**config.mk**
```make
export PLATFORM = asap7
export DESIGN_NAME = i2c_slave_rx_flat
export DESIGN_NICKNAME = d
export VERILOG_FILES = /design/src/rtl/i2c_pkg.sv /design/src/rtl/i2c_slave_rx_if.sv /design/src/rtl/i2c_bus_sync.sv /design/src/rtl/i2c_slave_rx.sv /design/src/flat_wrapper.sv
export SDC_FILE = /design/constraint.sdc
export NUM_CORES = 1
export LEC_CHECK = 0
export BUFFER_PORTS_ARGS = -buffer_cell BUFx4_ASAP7_75t_R
export CAP_MARGIN = 20
export CORE_UTILIZATION = 55
export CORNER = BC
export DETAILED_ROUTE_END_ITERATION = 12
export PLACE_DENSITY = 0.75
export SETUP_SLACK_MARGIN = 30.0
export SYNTH_ARGS = -nofsm -noshare
export SYNTH_HDL_FRONTEND = slang
export SYNTH_SLANG_ARGS = --single-unit
```
**constraint.sdc**
```tcl
# times in ps, capacitances in fF
create_clock -name clk -period 230 [get_ports clk]
set_input_delay 34.5 -clock clk [delete_from_list [all_inputs] [get_ports clk]]
set_output_delay 34.5 -clock clk [all_outputs]
set_load 1 [all_outputs]
```
**src/rtl/i2c_pkg.sv**
```systemverilog
`default_nettype none
//============================================================================
// Module : i2c_pkg
// Brief  : Shared state encoding and constants for the I2C slave receiver.
// Rev    : 1.0  initial release
//============================================================================
package i2c_pkg;

  typedef enum logic [2:0] {
    ST_IDLE     = 3'd0,
    ST_ADDR     = 3'd1,
    ST_ADDR_ACK = 3'd2,
    ST_DATA     = 3'd3,
    ST_DATA_ACK = 3'd4,
    ST_IGNORE   = 3'd5
  } state_t;

  localparam logic [6:0] c_default_slave_addr = 7'h50;
  localparam logic [3:0] c_bits_per_byte      = 4'd8;

  function automatic logic [7:0] sat_inc8(input logic [7:0] v);
    return (v == 8'hFF) ? v : v + 8'd1;
  endfunction

endpackage
`default_nettype wire

```
**src/rtl/i2c_slave_rx_if.sv**
```systemverilog
`default_nettype none
//============================================================================
// Module : i2c_slave_rx_if
// Brief  : Bus pins and receive-side handshake of the I2C slave receiver.
// Rev    : 1.0  initial release
//============================================================================
interface i2c_slave_rx_if;
  logic       scl;
  logic       sda;
  logic       ack_n;
  logic [7:0] rx_data;
  logic       rx_valid;
  logic       rx_ready;
  logic       busy;
  logic       addr_match;
  logic [7:0] byte_cnt;
  logic       overrun;

  modport slave (
    input  scl, sda, rx_ready,
    output ack_n, rx_data, rx_valid, busy, addr_match, byte_cnt, overrun
  );

  modport master (
    output scl, sda, rx_ready,
    input  ack_n, rx_data, rx_valid, busy, addr_match, byte_cnt, overrun
  );
endinterface
`default_nettype wire

```
**src/rtl/i2c_bus_sync.sv**
```systemverilog
`default_nettype none
//============================================================================
// Module : i2c_bus_sync
// Brief  : scl/sda synchronizer plus history flop; emits edge/START/STOP events.
// Rev    : 1.0  initial release
//============================================================================
module i2c_bus_sync #(
  parameter int SYNC_STAGES = 2
) (
  input  wire logic clk,
  input  wire logic rst,
  input  wire logic scl,
  input  wire logic sda,
  output logic      sda_s,
  output logic      scl_rise,
  output logic      scl_fall,
  output logic      start_det,
  output logic      stop_det
);

  logic [SYNC_STAGES-1:0] r_scl_sync;
  logic [SYNC_STAGES-1:0] r_sda_sync;
  logic                   r_scl_hist;
  logic                   r_sda_hist;
  logic                   w_scl;
  logic                   w_sda;

  // Reset to the idle-bus level so the first cycles out of reset see no edge.
  always_ff @(posedge clk) begin
    if (rst) begin
      r_scl_sync <= '1;
      r_sda_sync <= '1;
      r_scl_hist <= 1'b1;
      r_sda_hist <= 1'b1;
    end else begin
      r_scl_sync[0] <= scl;
      r_sda_sync[0] <= sda;
      for (int i = 1; i < SYNC_STAGES; i++) begin
        r_scl_sync[i] <= r_scl_sync[i-1];
        r_sda_sync[i] <= r_sda_sync[i-1];
      end
      r_scl_hist <= w_scl;
      r_sda_hist <= w_sda;
    end
  end

  assign w_scl     = r_scl_sync[SYNC_STAGES-1];
  assign w_sda     = r_sda_sync[SYNC_STAGES-1];
  assign sda_s     = w_sda;
  assign scl_rise  =  w_scl & ~r_scl_hist;
  assign scl_fall  = ~w_scl &  r_scl_hist;
  assign start_det =  w_scl & r_sda_hist & ~w_sda;
  assign stop_det  =  w_scl & ~r_sda_hist & w_sda;

endmodule
`default_nettype wire

```
**src/rtl/i2c_slave_rx.sv**
```systemverilog
`default_nettype none
//============================================================================
// Module : i2c_slave_rx
// Brief  : Write-only I2C slave receiver with a valid/ready byte output.
// Rev    : 1.0  initial release
//============================================================================
module i2c_slave_rx
  import i2c_pkg::*;
#(
  parameter logic [6:0] SLAVE_ADDR  = c_default_slave_addr,
  parameter int         SYNC_STAGES = 2
) (
  input  wire logic     clk,
  input  wire logic     rst,
  i2c_slave_rx_if.slave bus
);

  logic w_sda, w_scl_rise, w_scl_fall, w_start, w_stop;

  i2c_bus_sync #(.SYNC_STAGES(SYNC_STAGES)) u_sync (
    .clk       (clk),
    .rst       (rst),
    .scl       (bus.scl),
    .sda       (bus.sda),
    .sda_s     (w_sda),
    .scl_rise  (w_scl_rise),
    .scl_fall  (w_scl_fall),
    .start_det (w_start),
    .stop_det  (w_stop)
  );

  state_t     r_state,      w_state_nxt;
  logic [3:0] r_bit_cnt,    w_bit_cnt_nxt;
  logic [7:0] r_shreg,      w_shreg_nxt;
  logic [7:0] r_rx_data,    w_rx_data_nxt;
  logic       r_rx_valid,   w_rx_valid_nxt;
  logic [7:0] r_byte_cnt,   w_byte_cnt_nxt;
  logic       r_addr_match, w_addr_match_nxt;
  logic       r_overrun,    w_overrun_nxt;
  logic       r_accepted,   w_accepted_nxt;
  logic       w_can_accept;

  always_ff @(posedge clk) begin
    if (rst) begin
      r_state      <= ST_IDLE;
      r_bit_cnt    <= 4'd0;
      r_shreg      <= 8'd0;
      r_rx_data    <= 8'd0;
      r_rx_valid   <= 1'b0;
      r_byte_cnt   <= 8'd0;
      r_addr_match <= 1'b0;
      r_overrun    <= 1'b0;
      r_accepted   <= 1'b0;
    end else begin
      r_state      <= w_state_nxt;
      r_bit_cnt    <= w_bit_cnt_nxt;
      r_shreg      <= w_shreg_nxt;
      r_rx_data    <= w_rx_data_nxt;
      r_rx_valid   <= w_rx_valid_nxt;
      r_byte_cnt   <= w_byte_cnt_nxt;
      r_addr_match <= w_addr_match_nxt;
      r_overrun    <= w_overrun_nxt;
      r_accepted   <= w_accepted_nxt;
    end
  end

  assign w_can_accept = !r_rx_valid || bus.rx_ready;

  always_comb begin
    w_state_nxt      = r_state;
    w_bit_cnt_nxt    = r_bit_cnt;
    w_shreg_nxt      = r_shreg;
    w_rx_data_nxt    = r_rx_data;
    w_rx_valid_nxt   = r_rx_valid;
    w_byte_cnt_nxt   = r_byte_cnt;
    w_addr_match_nxt = r_addr_match;
    w_overrun_nxt    = 1'b0;
    w_accepted_nxt   = r_accepted;

    if (r_rx_valid && bus.rx_ready)
      w_rx_valid_nxt = 1'b0;

    if (w_stop) begin
      w_state_nxt      = ST_IDLE;
      w_bit_cnt_nxt    = 4'd0;
      w_addr_match_nxt = 1'b0;
    end else if (w_start) begin
      // Repeated START restarts addressing but keeps any pending rx byte.
      w_state_nxt      = ST_ADDR;
      w_bit_cnt_nxt    = 4'd0;
      w_byte_cnt_nxt   = 8'd0;
      w_addr_match_nxt = 1'b0;
    end else begin
      case (r_state)
        ST_ADDR, ST_DATA: begin
          if (w_scl_rise && r_bit_cnt < c_bits_per_byte) begin
            w_shreg_nxt   = {r_shreg[6:0], w_sda};
            w_bit_cnt_nxt = r_bit_cnt + 4'd1;
          end else if (w_scl_fall && r_bit_cnt == c_bits_per_byte) begin
            if (r_state == ST_ADDR) begin
              if (r_shreg == {SLAVE_ADDR, 1'b0}) begin
                w_state_nxt      = ST_ADDR_ACK;
                w_addr_match_nxt = 1'b1;
              end else begin
                w_state_nxt = ST_IGNORE;
              end
            end else begin
              w_state_nxt = ST_DATA_ACK;
              if (w_can_accept) begin
                w_rx_data_nxt  = r_shreg;
                w_rx_valid_nxt = 1'b1;
                w_byte_cnt_nxt = sat_inc8(r_byte_cnt);
                w_accepted_nxt = 1'b1;
              end else begin
                w_overrun_nxt  = 1'b1;
                w_accepted_nxt = 1'b0;
              end
            end
          end
        end
        ST_ADDR_ACK, ST_DATA_ACK: begin
          if (w_scl_fall) begin
            w_state_nxt   = ST_DATA;
            w_bit_cnt_nxt = 4'd0;
          end
        end
        ST_IGNORE: w_addr_match_nxt = 1'b0;
        default: ;
      endcase
    end
  end

  assign bus.ack_n      = !((r_state == ST_ADDR_ACK) ||
                            (r_state == ST_DATA_ACK && r_accepted));
  assign bus.rx_data    = r_rx_data;
  assign bus.rx_valid   = r_rx_valid;
  assign bus.busy       = (r_state != ST_IDLE);
  assign bus.addr_match = r_addr_match;
  assign bus.byte_cnt   = r_byte_cnt;
  assign bus.overrun    = r_overrun;

endmodule
`default_nettype wire

```
**src/flat_wrapper.sv**
```systemverilog
// flat-port wrapper written by rule: the top's interface ports become plain ports
module i2c_slave_rx_flat import i2c_pkg::*;
#(
  parameter logic [6:0] SLAVE_ADDR  = c_default_slave_addr,
  parameter int         SYNC_STAGES = 2
)
  (clk, rst, bus_scl, bus_sda, bus_rx_ready, bus_ack_n, bus_rx_data, bus_rx_valid, bus_busy, bus_addr_match, bus_byte_cnt, bus_overrun);
  i2c_slave_rx_if bus_i ();
  input  wire logic clk;
  input  wire logic rst;
  input wire logic [$bits(bus_i.scl)-1:0] bus_scl;
  input wire logic [$bits(bus_i.sda)-1:0] bus_sda;
  input wire logic [$bits(bus_i.rx_ready)-1:0] bus_rx_ready;
  output wire logic [$bits(bus_i.ack_n)-1:0] bus_ack_n;
  output wire logic [$bits(bus_i.rx_data)-1:0] bus_rx_data;
  output wire logic [$bits(bus_i.rx_valid)-1:0] bus_rx_valid;
  output wire logic [$bits(bus_i.busy)-1:0] bus_busy;
  output wire logic [$bits(bus_i.addr_match)-1:0] bus_addr_match;
  output wire logic [$bits(bus_i.byte_cnt)-1:0] bus_byte_cnt;
  output wire logic [$bits(bus_i.overrun)-1:0] bus_overrun;
  assign bus_i.scl = bus_scl;
  assign bus_i.sda = bus_sda;
  assign bus_i.rx_ready = bus_rx_ready;
  assign bus_ack_n = bus_i.ack_n;
  assign bus_rx_data = bus_i.rx_data;
  assign bus_rx_valid = bus_i.rx_valid;
  assign bus_busy = bus_i.busy;
  assign bus_addr_match = bus_i.addr_match;
  assign bus_byte_cnt = bus_i.byte_cnt;
  assign bus_overrun = bus_i.overrun;
  i2c_slave_rx #(.SLAVE_ADDR(SLAVE_ADDR), .SYNC_STAGES(SYNC_STAGES)) u_core (.clk(clk), .rst(rst), .bus(bus_i));
endmodule
```
# Yosys cells after proc, flatten, opt, wreduce, memory -nomap -nowiden
# Index checks and enable logic that the tools add are counted.
dict set report op_classes {
  add_sub_neg 2
  multipliers 0
  n_div 0
  order_cmp 1
  eq_ne 20
  shift 0
  n_mux 32
  n_bitwise 16
  reduce_logical 28
}
# cell count
set ops {}
lappend ops {{8-bit two-way mux} 7}
lappend ops {{8-bit equality test, second input constant} 2}
lappend ops {{1-bit two-way mux} 15}
lappend ops {{3-bit two-way mux} 5}
lappend ops {{7-bit AND reduction} 2}
lappend ops {{4-bit AND reduction} 3}
lappend ops {{2-bit by 1-bit inequality test with 1-bit output, second input constant} 5}
lappend ops {{1-bit NOT} 10}
lappend ops {{2-bit nonzero test} 5}
lappend ops {{8-bit by 1-bit adder with 8-bit output, second input constant} 1}
lappend ops {{4-bit two-way mux} 2}
lappend ops {{2-bit inequality test, second input constant} 4}
lappend ops {{4-bit one-hot mux with 2 select lines} 1}
lappend ops {{7-bit OR reduction} 1}
lappend ops {{1-bit bitwise AND} 6}
lappend ops {{3-bit by 2-bit equality test with 1-bit output, second input constant} 2}
lappend ops {{3-bit equality test, second input constant} 2}
lappend ops {{3-bit by 2-bit inequality test with 1-bit output, second input constant} 2}
lappend ops {{3-bit one-hot mux with 2 select lines} 1}
lappend ops {{6-bit AND reduction} 1}
lappend ops {{3-bit nonzero test} 2}
lappend ops {{2-bit OR reduction} 3}
lappend ops {{5-bit AND reduction} 1}
lappend ops {{4-bit by 1-bit adder with 4-bit output, second input constant} 1}
lappend ops {{10 further kinds} 15}
dict set report totals {
  ff_bits 41
  latchBits 0
  ram_bits 0
  mem_bits_ro 0
  output_inout_bits 21
  elab_cells 113
  memories 0
}

# Logic depth before layout (Yosys ltp)
# Gate-level depths: netlist (run 1).
dict set report depth {
  word_depth 9
  depth_mapped 8
}

# By module
# From an unflattened synthesis (run 1), not the netlist that was laid out.
dict set report hier_totals {
  hier_cells 236
  area_unflattened_um2 28.970
}
# module n_inst cells_per_inst area_each_um2 seq_area_each_um2
set modules_own_cells {}
lappend modules_own_cells {i2c_slave_rx 1 216 26.069 10.206}
lappend modules_own_cells {i2c_bus_sync 1 20 2.901 1.750}

# Least setup slack after synthesis (run 1)
# No wires, ideal clock.
dict set report synth_path {
  path_type {reg-to-reg}
  from {register u_core.u_sync.r_scl_sync[1]}
  to {register u_core.r_byte_cnt[5] (netlist: u_core.bus.byte_cnt[5])}
  setup_ps 15.2
  arrival_ps 188.4
  required_time_ps 214.8
  setup_slack_ps 26.4
  stages_incl_launch_ff 8
  path_cell_list {DFFHQNx1 > INVx1 > OR5x1 > OR4x1 > BUFx6f > BUFx12f > OAI21x1 > AND3x2}
}
dict set report synth_via {
  elab_chain_cells 5
  elab_cells_between_ends 18
}
# item line_no
set synth_rtl {}
lappend synth_rtl {{start, declared} i2c_bus_sync.sv:21} ;# logic [SYNC_STAGES-1:0] r_scl_sync;
lappend synth_rtl {{start signal, assigned by index} i2c_bus_sync.sv:39} ;# r_scl_sync[i] <= r_scl_sync[i-1];
lappend synth_rtl {{parallel branches: the longest is 5 deep, another holds 7-bit AND reduction} --}
lappend synth_rtl {{end signal, assigned} i2c_slave_rx.sv:60} ;# r_byte_cnt <= w_byte_cnt_nxt;
lappend synth_rtl {{end, declared} i2c_slave_rx.sv:37} ;# logic [7:0] r_byte_cnt, w_byte_cnt_nxt;
# Several ways; the timed one is not identified.
# A chain may end at the register's enable or synchronous reset.

# Final worst setup path (run 1)
dict set report layout_path {
  from {register u_core.r_bit_cnt[1]}
  to {register u_core.r_byte_cnt[4] (netlist: u_core.bus.byte_cnt[4])}
}
dict set report layout_via {
  elab_chain_cells 4
  elab_cells_between_ends 7
}
# item line_no
set layout_rtl {}
lappend layout_rtl {{start, declared} i2c_slave_rx.sv:33} ;# logic [3:0] r_bit_cnt, w_bit_cnt_nxt;
lappend layout_rtl {{start signal, assigned} i2c_slave_rx.sv:56} ;# r_bit_cnt <= w_bit_cnt_nxt;
lappend layout_rtl {{4-bit less-than comparator or 4-bit equality test (tied branches)} {i2c_slave_rx.sv:96, i2c_slave_rx.sv:99}}
lappend layout_rtl {{1-bit logical AND, on equally long branches} {i2c_slave_rx.sv:96, i2c_slave_rx.sv:99}}
lappend layout_rtl {{2-bit inequality test (no source line) or 2-bit nonzero test (tied branches)} --}
lappend layout_rtl {{7-bit AND reduction (no source line) *} --}
# Mark *: on every way between the ends. The rest lies on a longest branch, timed or not.

==> flow_summary.yaml, run 1 <==
worst_setup_path:
  crit_start: "u_core.r_bit_cnt[1]"
  max_stage_delay_ps: 49
  crit_chain: "NAND2x1 > OR5x1 > BUFx3 > OR5x1 > OA21x2 > OA21x2"
  r2r-start: "u_core.r_bit_cnt[1]"
  critPathArrivalTime_ps: 235
  required_ps: 271
  crit_path_end_kind: "flop"
  path_class: "flop to flop"
  worstPathMaxFanout: 5
  reg2reg_slack_ps: 36
  slowest_stage: "DFFHQNx2"
  crit_end: "u_core.bus.byte_cnt[4]"
  cp_top_family: "simple AND/OR/NAND/NOR gates"
  cp-start-kind: "flop"
  r2r_cells: 6
  critical_path_depth: 6
  cp.buffers_inverters: 1
  r2r_end: "u_core.bus.byte_cnt[4]"
die:
  floorplan.initialDensity_pct: 56.9
  rows: 26
  num_io_pins: 26
  die_x_um: 9.20
  die_area_sq_um: 84.5
  core_area_sq_um: 50.0
  die_y_um: 9.20
sta:
  fmax_mhz: 5160
  finalCritPeriodShare_pct: 84.3
  slew_viol_final: 0
  fin_skew_ps: 3.75
  finalHoldViolCount: 0
  setup_viol: 0
  tightest_slew_ps: 44.0
  finalCriticalPeriod_ps: 194
  slew_headroom_pct: 86.2
  grt_setup_unrepaired: "false"
  fin_tns_setup_ps: 0
status:
  status: "finished, final reports clean"
synth:
  syn-num-nets: 232
  ys.flop_type: "DFFHQNx1"
  synthesis.instances: 227
  synth-seq-cells: 41
  yosys_warnings: 1
  synth_area_sq_um: 28.5
  yosysUniqueCellTypes: 32
  syn_area_per_cell_sq_um: 0.125
  ys_async_sr_fraction_pct: 0
  yosysSeqAreaShare_pct: 42.0
clocking:
  htreeDepth: 2
  cts_buffers: 5
  cts_hold_buf: 0
  insertion_delay_ps: 41
  cts_max_path_buffers: 2
  cts_tree: "built"
  cts.sink_count: 41
  clk_pin_slew_ps: 29
  cts_root_buffer: "BUFx2"
power_and_ir_drop:
  pwr-share-seq_pct: 50.2
  pwr-share-comb_pct: 4.4
  p_per_area_nw_per_um2: 15800
  switching_power_uw: 109
  internal-power_uw: 430
  peakVddDrop_uv: 5470
  swShare_pct: 20.2
  power_frac_clock_pct: 45.4
  leakage_nw: 24.1
finish:
  postLayoutCoreUtil_pct: 68.2
  antennaDiodeCount: 0
  finalNonFillerCells: 313
  area_delta_synth_final_pct: 19.9
  drive_gt1_share_pct: 39.1
  finalNetCount: 265
route:
  antenna_left: 0
  drtIter0Drc: 69
  vias: 1984
  wl_um: 466
  drtPass1Iterations: 3
  viasPerCell: 6.34
  drc: 0
  wire_per_inst_um: 1.49
grt:
  grt_pass1_vias: 1766
  grt_pass1_wl_um: 763
  grt_max_degree: 23
  grtUsageTotal_pct: 6.91
  grt_overflow: 0
placement:
  io_buffers: 25
  dp_hpwl_um: 337
  place_congestion: 0.531
  place_inst: 299
min_path:
  hold_path.class: "primary input to flop"
  hold_depth: 2
run:
  max_cap_viol_count: 0
==> per-layer routing <==
layer / routed length, um / up-vias / GRT usage [%]
M1: - / 839 / -
M2: 193 / 1042 / 15.9
M3: 223 / 84 / 12.6
M4: 33 / 19 / 2.66
M5: 15 / 0 / 2.73
M6: 0 / 0 / 0
M7: 0 / - / 0
==> stage by stage <==
step                hold slack, ps  setup WS (ps)  power, mW  cell area, sq um
detailed placement            30.9           24.9      0.305              32.0
global placement              30.6           26.0      0.305              32.0
CTS                           4.92           29.6      0.540              33.6
global route                  4.42           30.4      0.548              34.1
finish                        6.18           36.1      0.539              34.1
floorplan                     30.4           26.4      0.299              28.5
==> state kept, by name, summed over array words and instances (netlist names), 2 cells and up <==
| register | cells |
|---|---|
| u_core.bus.rx_data | 8 |
| u_core.bus.byte_cnt | 8 |
| u_core.r_shreg | 8 |
| u_core.u_sync.r_sda_sync | 2 |
| u_core.r_state | 3 |
| u_core.u_sync.r_scl_sync | 2 |
| u_core.r_bit_cnt | 4 |
==> cell usage in the layout (no fill, tap or decap), types with 3 or more instances in the layout <==
master,synthesis,final
AND2x2,7,7
BUFx3,0,10
OA211x2,19,19
DFFHQNx2,0,3
AND3x1,8,8
NAND2x1,17,16
OR2x2,8,8
OA21x2,10,10
OR3x1,10,10
BUFx2,8,6
AO32x1,3,3
AND4x1,6,6
INVx1,42,42
DFFHQNx1,41,38
BUFx4,0,25
AOI21x1,4,4
NOR2x1,4,4
AO21x1,15,15
==> area by class of cell <==
class	instances	area, sq um
Multi-Input combinational cell	133	13.9
Sequential cell	41	12.0
Inverter	43	1.91
Clock buffer	8	1.31
Timing Repair Buffer	36	3.54
Tap cell	52	1.52
Fill cell	270	15.9
==> cells in the mapped netlist (3+ instances only) <==
| cell type | n | area [sq um] |
|---|---|---|
| AND2x2 | 7 | 0.612 |
| AND3x1 | 8 | 0.700 |
| AND4x1 | 6 | 0.612 |
| AND5x1 | 3 | 0.350 |
| AO21x1 | 15 | 1.31 |
| AO32x1 | 3 | 0.350 |
| AOI21x1 | 4 | 0.467 |
| BUFx2 | 8 | 0.583 |
| DFFHQNx1 | 41 | 12.0 |
| INVx1 | 42 | 1.84 |
| NAND2x1 | 17 | 1.49 |
| NOR2x1 | 4 | 0.350 |
| OA211x2 | 19 | 2.22 |
| OA21x2 | 10 | 1.02 |
| OR2x2 | 8 | 0.700 |
| OR3x1 | 10 | 0.875 |
==> power by group through the flow <==
stage	Clock (mW)	Sequential, mW	Combinational, mW
finish	0.245	0.271	0.0236
floorplan	0	0.281	0.0181
global placement	0	0.281	0.0232
detailed placement	0	0.281	0.0232
global route	0.253	0.271	0.0246
CTS	0.246	0.271	0.0234
==> cell families (layout without fill, tap and decap cells) <==
| family | after synthesis | in the layout | share of synthesized area [%] |
|---|---|---|---|
| XOR/XNOR | 3 | 3 | 1.69 |
| flip-flops | 41 | 41 | 42.0 |
| AND/OR/NAND/NOR | 73 | 73 | 24.2 |
| buffers and inverters | 53 | 87 | 10.2 |
| AO/OA/AOI/OAI | 57 | 57 | 21.9 |
==> how the worst min path moves through the flow <==
stage	start	to	slack [ps]
final	rst	u_core.bus.rx_valid	6
after global routing	rst	u_core.bus.rx_valid	4
after CTS	rst	u_core.bus.rx_valid	5
after detailed placement	u_core.u_sync.r_sda_sync[0]	u_core.u_sync.r_sda_sync[1]	31
after global placement	u_core.u_sync.r_sda_sync[0]	u_core.u_sync.r_sda_sync[1]	31
after floorplan	u_core.u_sync.r_scl_sync[0]	u_core.u_sync.r_scl_sync[1]	30
==> timing repair <==
item,CTS,global route
gates resized for setup,3,3
setup endpoints to repair,11,12
setup buffers,3,3
pin swaps,0,3
Power figures use the tool's default switching activity.
==> inputs of run 2 (changes only) <==
--- a/config.mk
+++ b/config.mk
@@ -5,6 +5,7 @@
 export SDC_FILE = /design/constraint.sdc
 export NUM_CORES = 1
 export LEC_CHECK = 0
+export ABC_AREA = 1
 export BUFFER_PORTS_ARGS = -buffer_cell BUFx4_ASAP7_75t_R
 export CAP_MARGIN = 20
 export CORE_UTILIZATION = 55
==> constraint.sdc (replaced) <==
# times in ps, capacitances in fF
create_clock -name clk -period 180 [get_ports clk]
set_input_delay 27 -clock clk [delete_from_list [all_inputs] [get_ports clk]]
set_output_delay 27 -clock clk [all_outputs]
set_load 1 [all_outputs]
==> flow_summary.yaml, run 2 <==
route:
  highest_layer: "M5"
  antenna_left: 0
  drtIter0Drc: 15
  dr_wl_m4_um: 36
  wl_m3_um: 249
  viasPerCell: 5.72
  wire_per_inst_um: 1.31
  wl_um: 504
  m2Wirelength_um: 201
  drtPass1Iterations: 4
  vias: 2196
  drc: 0
clocking:
  cts_hold_buf: 0
  clk_pin_slew_ps: 29
  cts_max_path_buffers: 2
  cts_root_buffer: "BUFx2"
  cts_buffers: 5
  insertion_delay_ps: 41
  htreeDepth: 2
  cts_tree: "built"
  cts.sink_count: 41
power_and_ir_drop:
  swShare_pct: 25.0
  peakVddDrop_uv: 4680
  internal-power_uw: 511
  power_frac_clock_pct: 36.9
  switching_power_uw: 171
  pwr-share-comb_pct: 11.8
  leakage_nw: 30.6
  p_per_area_nw_per_um2: 16500
  pwr-share-seq_pct: 51.4
worst_setup_path:
  path_class: "flop to primary output"
  required_ps: 153
  r2r_cells: 8
  crit_end: "bus_ack_n"
  crit_path_end_kind: "primary output"
  cp-start-kind: "flop"
  r2r_end: "u_core.r_bit_cnt[0]"
  crit_start: "u_core.r_state[2]"
  worstPathMaxFanout: 2
  reg2reg_slack_ps: 2
  r2r-start: "u_core.r_state[2]"
  critPathArrivalTime_ps: 156
run:
  max_cap_viol_count: 0
sta:
  fmax_mhz: 5470
  slew_viol_final: 0
  grt_setup_unrepaired: "true"
  fin_tns_setup_ps: -3.97
  finalCritPeriodShare_pct: 101
  fin_ws_ps: -2.69
  setup_viol: 2
  slew_headroom_pct: 82.6
  finalCriticalPeriod_ps: 183
  finalHoldViolCount: 0
  tightest_slew_ps: 55.8
  fin_skew_ps: 4.44
synth:
  synth_area_sq_um: 31.7
  yosysSeqAreaShare_pct: 37.7
  netlist_top_cells_count: "INVx1, DFFHQNx1, AOI21x1, NAND2x1, NOR2x1"
  ys.flop_type: "DFFHQNx1"
  syn-num-nets: 263
  synth_area_leader_cell: "DFFHQNx1"
  synth_top_area_share_pct: 37.7
  synth_area_leaders: "DFFHQNx1, AOI21x1, NAND2x1"
  yosys_warnings: 1
  syn_area_per_cell_sq_um: 0.123
  synth-seq-cells: 41
  synth_most_common_cell: "INVx1"
  yosysUniqueCellTypes: 25
  synthesis.instances: 258
  ys_async_sr_fraction_pct: 0
finish:
  finalNetCount: 334
  area_delta_synth_final_pct: 30.4
  antennaDiodeCount: 0
  finalNonFillerCells: 384
  final_cell_mix: "INVx1, DFFHQNx1, BUFx3, AOI21x1, NAND2x1"
  mostFrequentLayoutCell: "INVx1"
  postLayoutCellArea_sq_um: 41.4
  postLayoutCoreUtil_pct: 75.1
  drive_gt1_share_pct: 39.4
placement:
  place_congestion: 0.544
  place_ws_ps: 10.8
  io_buffers: 25
  place_inst: 348
  placed_area_sq_um: 36.8
  dp_hpwl_um: 359
min_path:
  hold_path.class: "primary input to flop"
  hold_depth: 2
die:
  die_x_um: 9.59
  core_area_sq_um: 55.1
  die_y_um: 9.59
  floorplan.initialDensity_pct: 57.5
  rows: 27
  die_area_sq_um: 92.0
  num_io_pins: 26
status:
  status: "complete, but fails checks"
  violations: "setup timing"
grt:
  grt_pass1_wl_um: 840
  grt_overflow: 0
  grtUsageTotal_pct: 7.18
  grt_max_degree: 20
  grt_pass1_vias: 2036
## run 2: worst min path at each step
stage | start | endpoint | slack [ps]
2_1_floorplan | u_core.u_sync.r_scl_sync[0] | u_core.u_sync.r_scl_sync[1] | 30
3_5_place_dp | u_core.u_sync.r_scl_sync[0] | u_core.u_sync.r_scl_sync[1] | 31
4_1_cts | bus_scl | u_core.u_sync.r_scl_sync[0] | 3
6_report | bus_scl | u_core.u_sync.r_scl_sync[0] | 4
3_3_place_gp | u_core.u_sync.r_sda_sync[0] | u_core.u_sync.r_sda_sync[1] | 31
5_1_grt | bus_sda | u_core.u_sync.r_sda_sync[0] | 2
## run 2: final cells by class
type	instances	area, sq um
fill	294	13.7
clock buffer	7	0.919
tap	54	1.57
clock inverter	1	0.0729
inverter	57	2.76
timing repair buffer	69	7.10
sequential	41	12.0
multi-input combinational	155	17.0
## run 2: cell families after synthesis
| group | share of synthesized area [%] |
|---|---|
| AND/OR/NAND/NOR | 26.1 |
| AO/OA/AOI/OAI | 24.0 |
| buffers and inverters | 10.6 |
| flip-flops | 37.7 |
| XOR/XNOR | 1.52 |
## run 2: through the flow
| step | hold WS (ps) | power (mW) |
|---|---|---|
| 4_1_cts | 3.23 | 0.675 |
| 6_report | 3.97 | 0.682 |
| 3_5_place_dp | 31.2 | 0.429 |
| 5_1_grt | 1.66 | 0.695 |
| 3_3_place_gp | 30.6 | 0.429 |
| 2_1_floorplan | 30.4 | 0.416 |
## run 2: critical path, cell delays in order (launching register included)
cell	delay, ps
DFFHQNx2	47
XOR2x2	30
NAND2x2	7
AO21x1	17
BUFx4f	13
## run 2: power by group through the flow
stage	Sequential, mW	Combinational, mW	Clock [mW]
after floorplan	0.365	0.0506	0
after global placement	0.364	0.0646	0
after detailed placement	0.365	0.0648	0
after CTS	0.350	0.0727	0.253
after global routing	0.350	0.0835	0.261
final	0.350	0.0803	0.251
## run 2: layer usage
layer	global-route usage [%]	up-vias
M7	0	-
M6	0	0
M5	2.24	0
M4	2.69	23
M3	14.7	82
M2	15.3	1153
M1	-	938
## run 2: what timing repair did
action	4_1_cts	5_1_grt
resized for setup	20	16
endpoints found under the setup margin	36	44
setup buffers	16	10
cloned	2	0
pin swaps	18	18
==> inputs of run 3 (changes only) <==
--- a/config.mk
+++ b/config.mk
@@ -5,7 +5,6 @@
 export SDC_FILE = /design/constraint.sdc
 export NUM_CORES = 1
 export LEC_CHECK = 0
-export ABC_AREA = 1
 export BUFFER_PORTS_ARGS = -buffer_cell BUFx4_ASAP7_75t_R
 export CAP_MARGIN = 20
 export CORE_UTILIZATION = 55
@@ -13,6 +12,7 @@
 export DETAILED_ROUTE_END_ITERATION = 12
 export PLACE_DENSITY = 0.75
 export SETUP_SLACK_MARGIN = 30.0
+export SLEW_MARGIN = 20
 export SYNTH_ARGS = -nofsm -noshare
 export SYNTH_HDL_FRONTEND = slang
 export SYNTH_SLANG_ARGS = --single-unit
==> constraint.sdc (replaced) <==
# times in ps, capacitances in fF
create_clock -name clk -period 175 [get_ports clk]
set_input_delay 26.25 -clock clk [delete_from_list [all_inputs] [get_ports clk]]
set_output_delay 26.25 -clock clk [all_outputs]
set_load 1 [all_outputs]
==> flow_summary.yaml, run 3 (synthesis gave the netlist of run 1 again) <==
sta:
  slew_headroom_pct: 88.2
  setup_viol: 18
  finalCritPeriodShare_pct: 106
  fin_tns_setup_ps: -120
  fin_skew_ps: 3.42
  finalCriticalPeriod_ps: 185
  slew_viol_final: 0
  finalHoldViolCount: 0
  fin_ws_ps: -10.2
  grt_setup_unrepaired: "true"
  fmax_mhz: 5400
  tightest_slew_ps: 37.8
route:
  drtPass1Iterations: 4
  viasPerCell: 6.36
  drc: 0
  wire_per_inst_um: 1.54
  wl_um: 553
  vias: 2277
  antenna_left: 0
  drtIter0Drc: 54
worst_setup_path:
  required_ps: 207
  worstPathMaxFanout: 3
  path_class: "flop to flop"
  cp.buffers_inverters: 1
  cp_top_family: "simple AND/OR/NAND/NOR gates"
  crit_path_end_kind: "flop"
  crit_chain: "NAND2x1 > OR5x1 > BUFx3 > OR4x2 > OR3x1 > AOI21x1"
  cp-start-kind: "flop"
  max_stage_delay_ps: 46
  slowest_stage: "DFFHQNx2"
  critPathArrivalTime_ps: 217
run:
  max_cap_viol_count: 0
clocking:
  insertion_delay_ps: 40
  cts_buffers: 5
  cts.sink_count: 41
  htreeDepth: 2
  cts_root_buffer: "BUFx2"
  cts_max_path_buffers: 2
  cts_tree: "built"
  clk_pin_slew_ps: 29
die:
  die_x_um: 9.20
  rows: 26
  floorplan.initialDensity_pct: 56.9
  die_y_um: 9.20
  core_area_sq_um: 50.0
  num_io_pins: 26
  die_area_sq_um: 84.5
grt:
  grt_pass1_vias: 1988
  grt_overflow: 0
  grt_pass1_wl_um: 870
  grt_max_degree: 23
  grtUsageTotal_pct: 7.86
finish:
  antennaDiodeCount: 0
  mostFrequentLayoutCell: "BUFx3"
  postLayoutCellArea_sq_um: 39.5
  area_delta_synth_final_pct: 38.8
  finalNetCount: 310
  drive_gt1_share_pct: 52.6
  final_cell_mix: "BUFx3, DFFHQNx1, INVx1, OA211x2"
  finalNonFillerCells: 358
placement:
  io_buffers: 25
  place_congestion: 0.532
  place_inst: 321
  placed_area_sq_um: 34.6
  dp_hpwl_um: 374
status:
  status: "complete, but fails checks"
  violations: "setup timing"
power_and_ir_drop:
  peakVddDrop_uv: 5650
  p_per_area_nw_per_um2: 18000
  leakage_nw: 32.4
min_path:
  hold_path.class: "primary input to flop"
[run 3: changes by cell type in the layout (fill, tap and decap cells not counted), moves of 5 or more]
| cell | previous run | this run |
|---|---|---|
| AND4x1 | 0 | 5 |
| AOI21x1 | 33 | 4 |
| BUFx3 | 34 | 48 |
| BUFx4 | 19 | 14 |
| INVx1 | 43 | 33 |
| INVx2 | 11 | 6 |
| NAND2x1 | 24 | 15 |
| NAND2x2 | 8 | 2 |
| NAND3x1 | 5 | 0 |
| NOR2x1 | 21 | 3 |
| OA211x2 | 0 | 19 |
| OAI21x1 | 14 | 2 |
| OR2x2 | 2 | 8 |
| OR3x1 | 2 | 10 |
[run 3: per-stage QoR]
stage	setup slack, ps	hold WS, ps	power (mW)	util, %
floorplan	-26.1	30.4	0.394	-
global placement	-11.7	30.7	0.403	69.1
detailed placement	-13.4	30.7	0.403	69.1
CTS	-10.6	1.78	0.714	76.7
global route	-16.7	0.788	0.726	79.0
finish	-10.2	2.74	0.713	79.0
[run 3: worst reg2reg max path, delay by kind of cell, from the launching register on]
family          cells  stage delay, ps
compound gates      1               9
buf+inv             1              18
flops               1              46
simple gates        4             103
[run 3: layout make-up]
| type | count | area (sq um) |
|---|---|---|
| inverter | 43 | 2.11 |
| sequential | 41 | 12.0 |
| fill | 234 | 10.5 |
| clock buffer | 8 | 1.31 |
| multi-input combinational | 133 | 14.5 |
| tap | 52 | 1.52 |
| timing repair buffer | 81 | 8.08 |
[run 3: worst paths after layout]
path | cells after the start | endpoint | startpoint | slack [ps]
worst min register to register | 1 | u_core.u_sync.r_sda_sync[1] | u_core.u_sync.r_sda_sync[0] | 32
worst min-delay path | 2 | u_core.u_sync.r_scl_sync[0] | bus_scl | 3
worst max register to register | 6 | u_core.bus.byte_cnt[7] | u_core.r_bit_cnt[0] | -10
worst max-delay path | 6 | u_core.bus.byte_cnt[7] | u_core.r_bit_cnt[0] | -10
[run 3: metal layers]
metal | up-vias | wire [um] | global-route usage, % | share of wire [%]
M7 | - | 0 | 0 | 0
M6 | 0 | 0 | 0 | 0
M5 | 0 | 15 | 2.43 | 2.7
M4 | 24 | 46 | 2.47 | 8.3
M3 | 139 | 274 | 15.3 | 50
M2 | 1185 | 217 | 18.0 | 39
M1 | 929 | - | - | -
[run 3: repair_timing]
action                                 CTS  global route
hold buffers                             1             1
setup endpoints to repair               44            46
gates cloned                             1             0
gates resized for setup                 31            11
setup buffers                           17             9
pin swaps                               17            14
endpoints found under the hold margin    1             1
[run 3: where the power goes]
part           switching [mW]  leakage, nW  internal [mW]
Combinational          0.0196         24.6         0.0161
Clock                   0.124         1.17          0.198
Sequential            0.00184         6.69          0.354
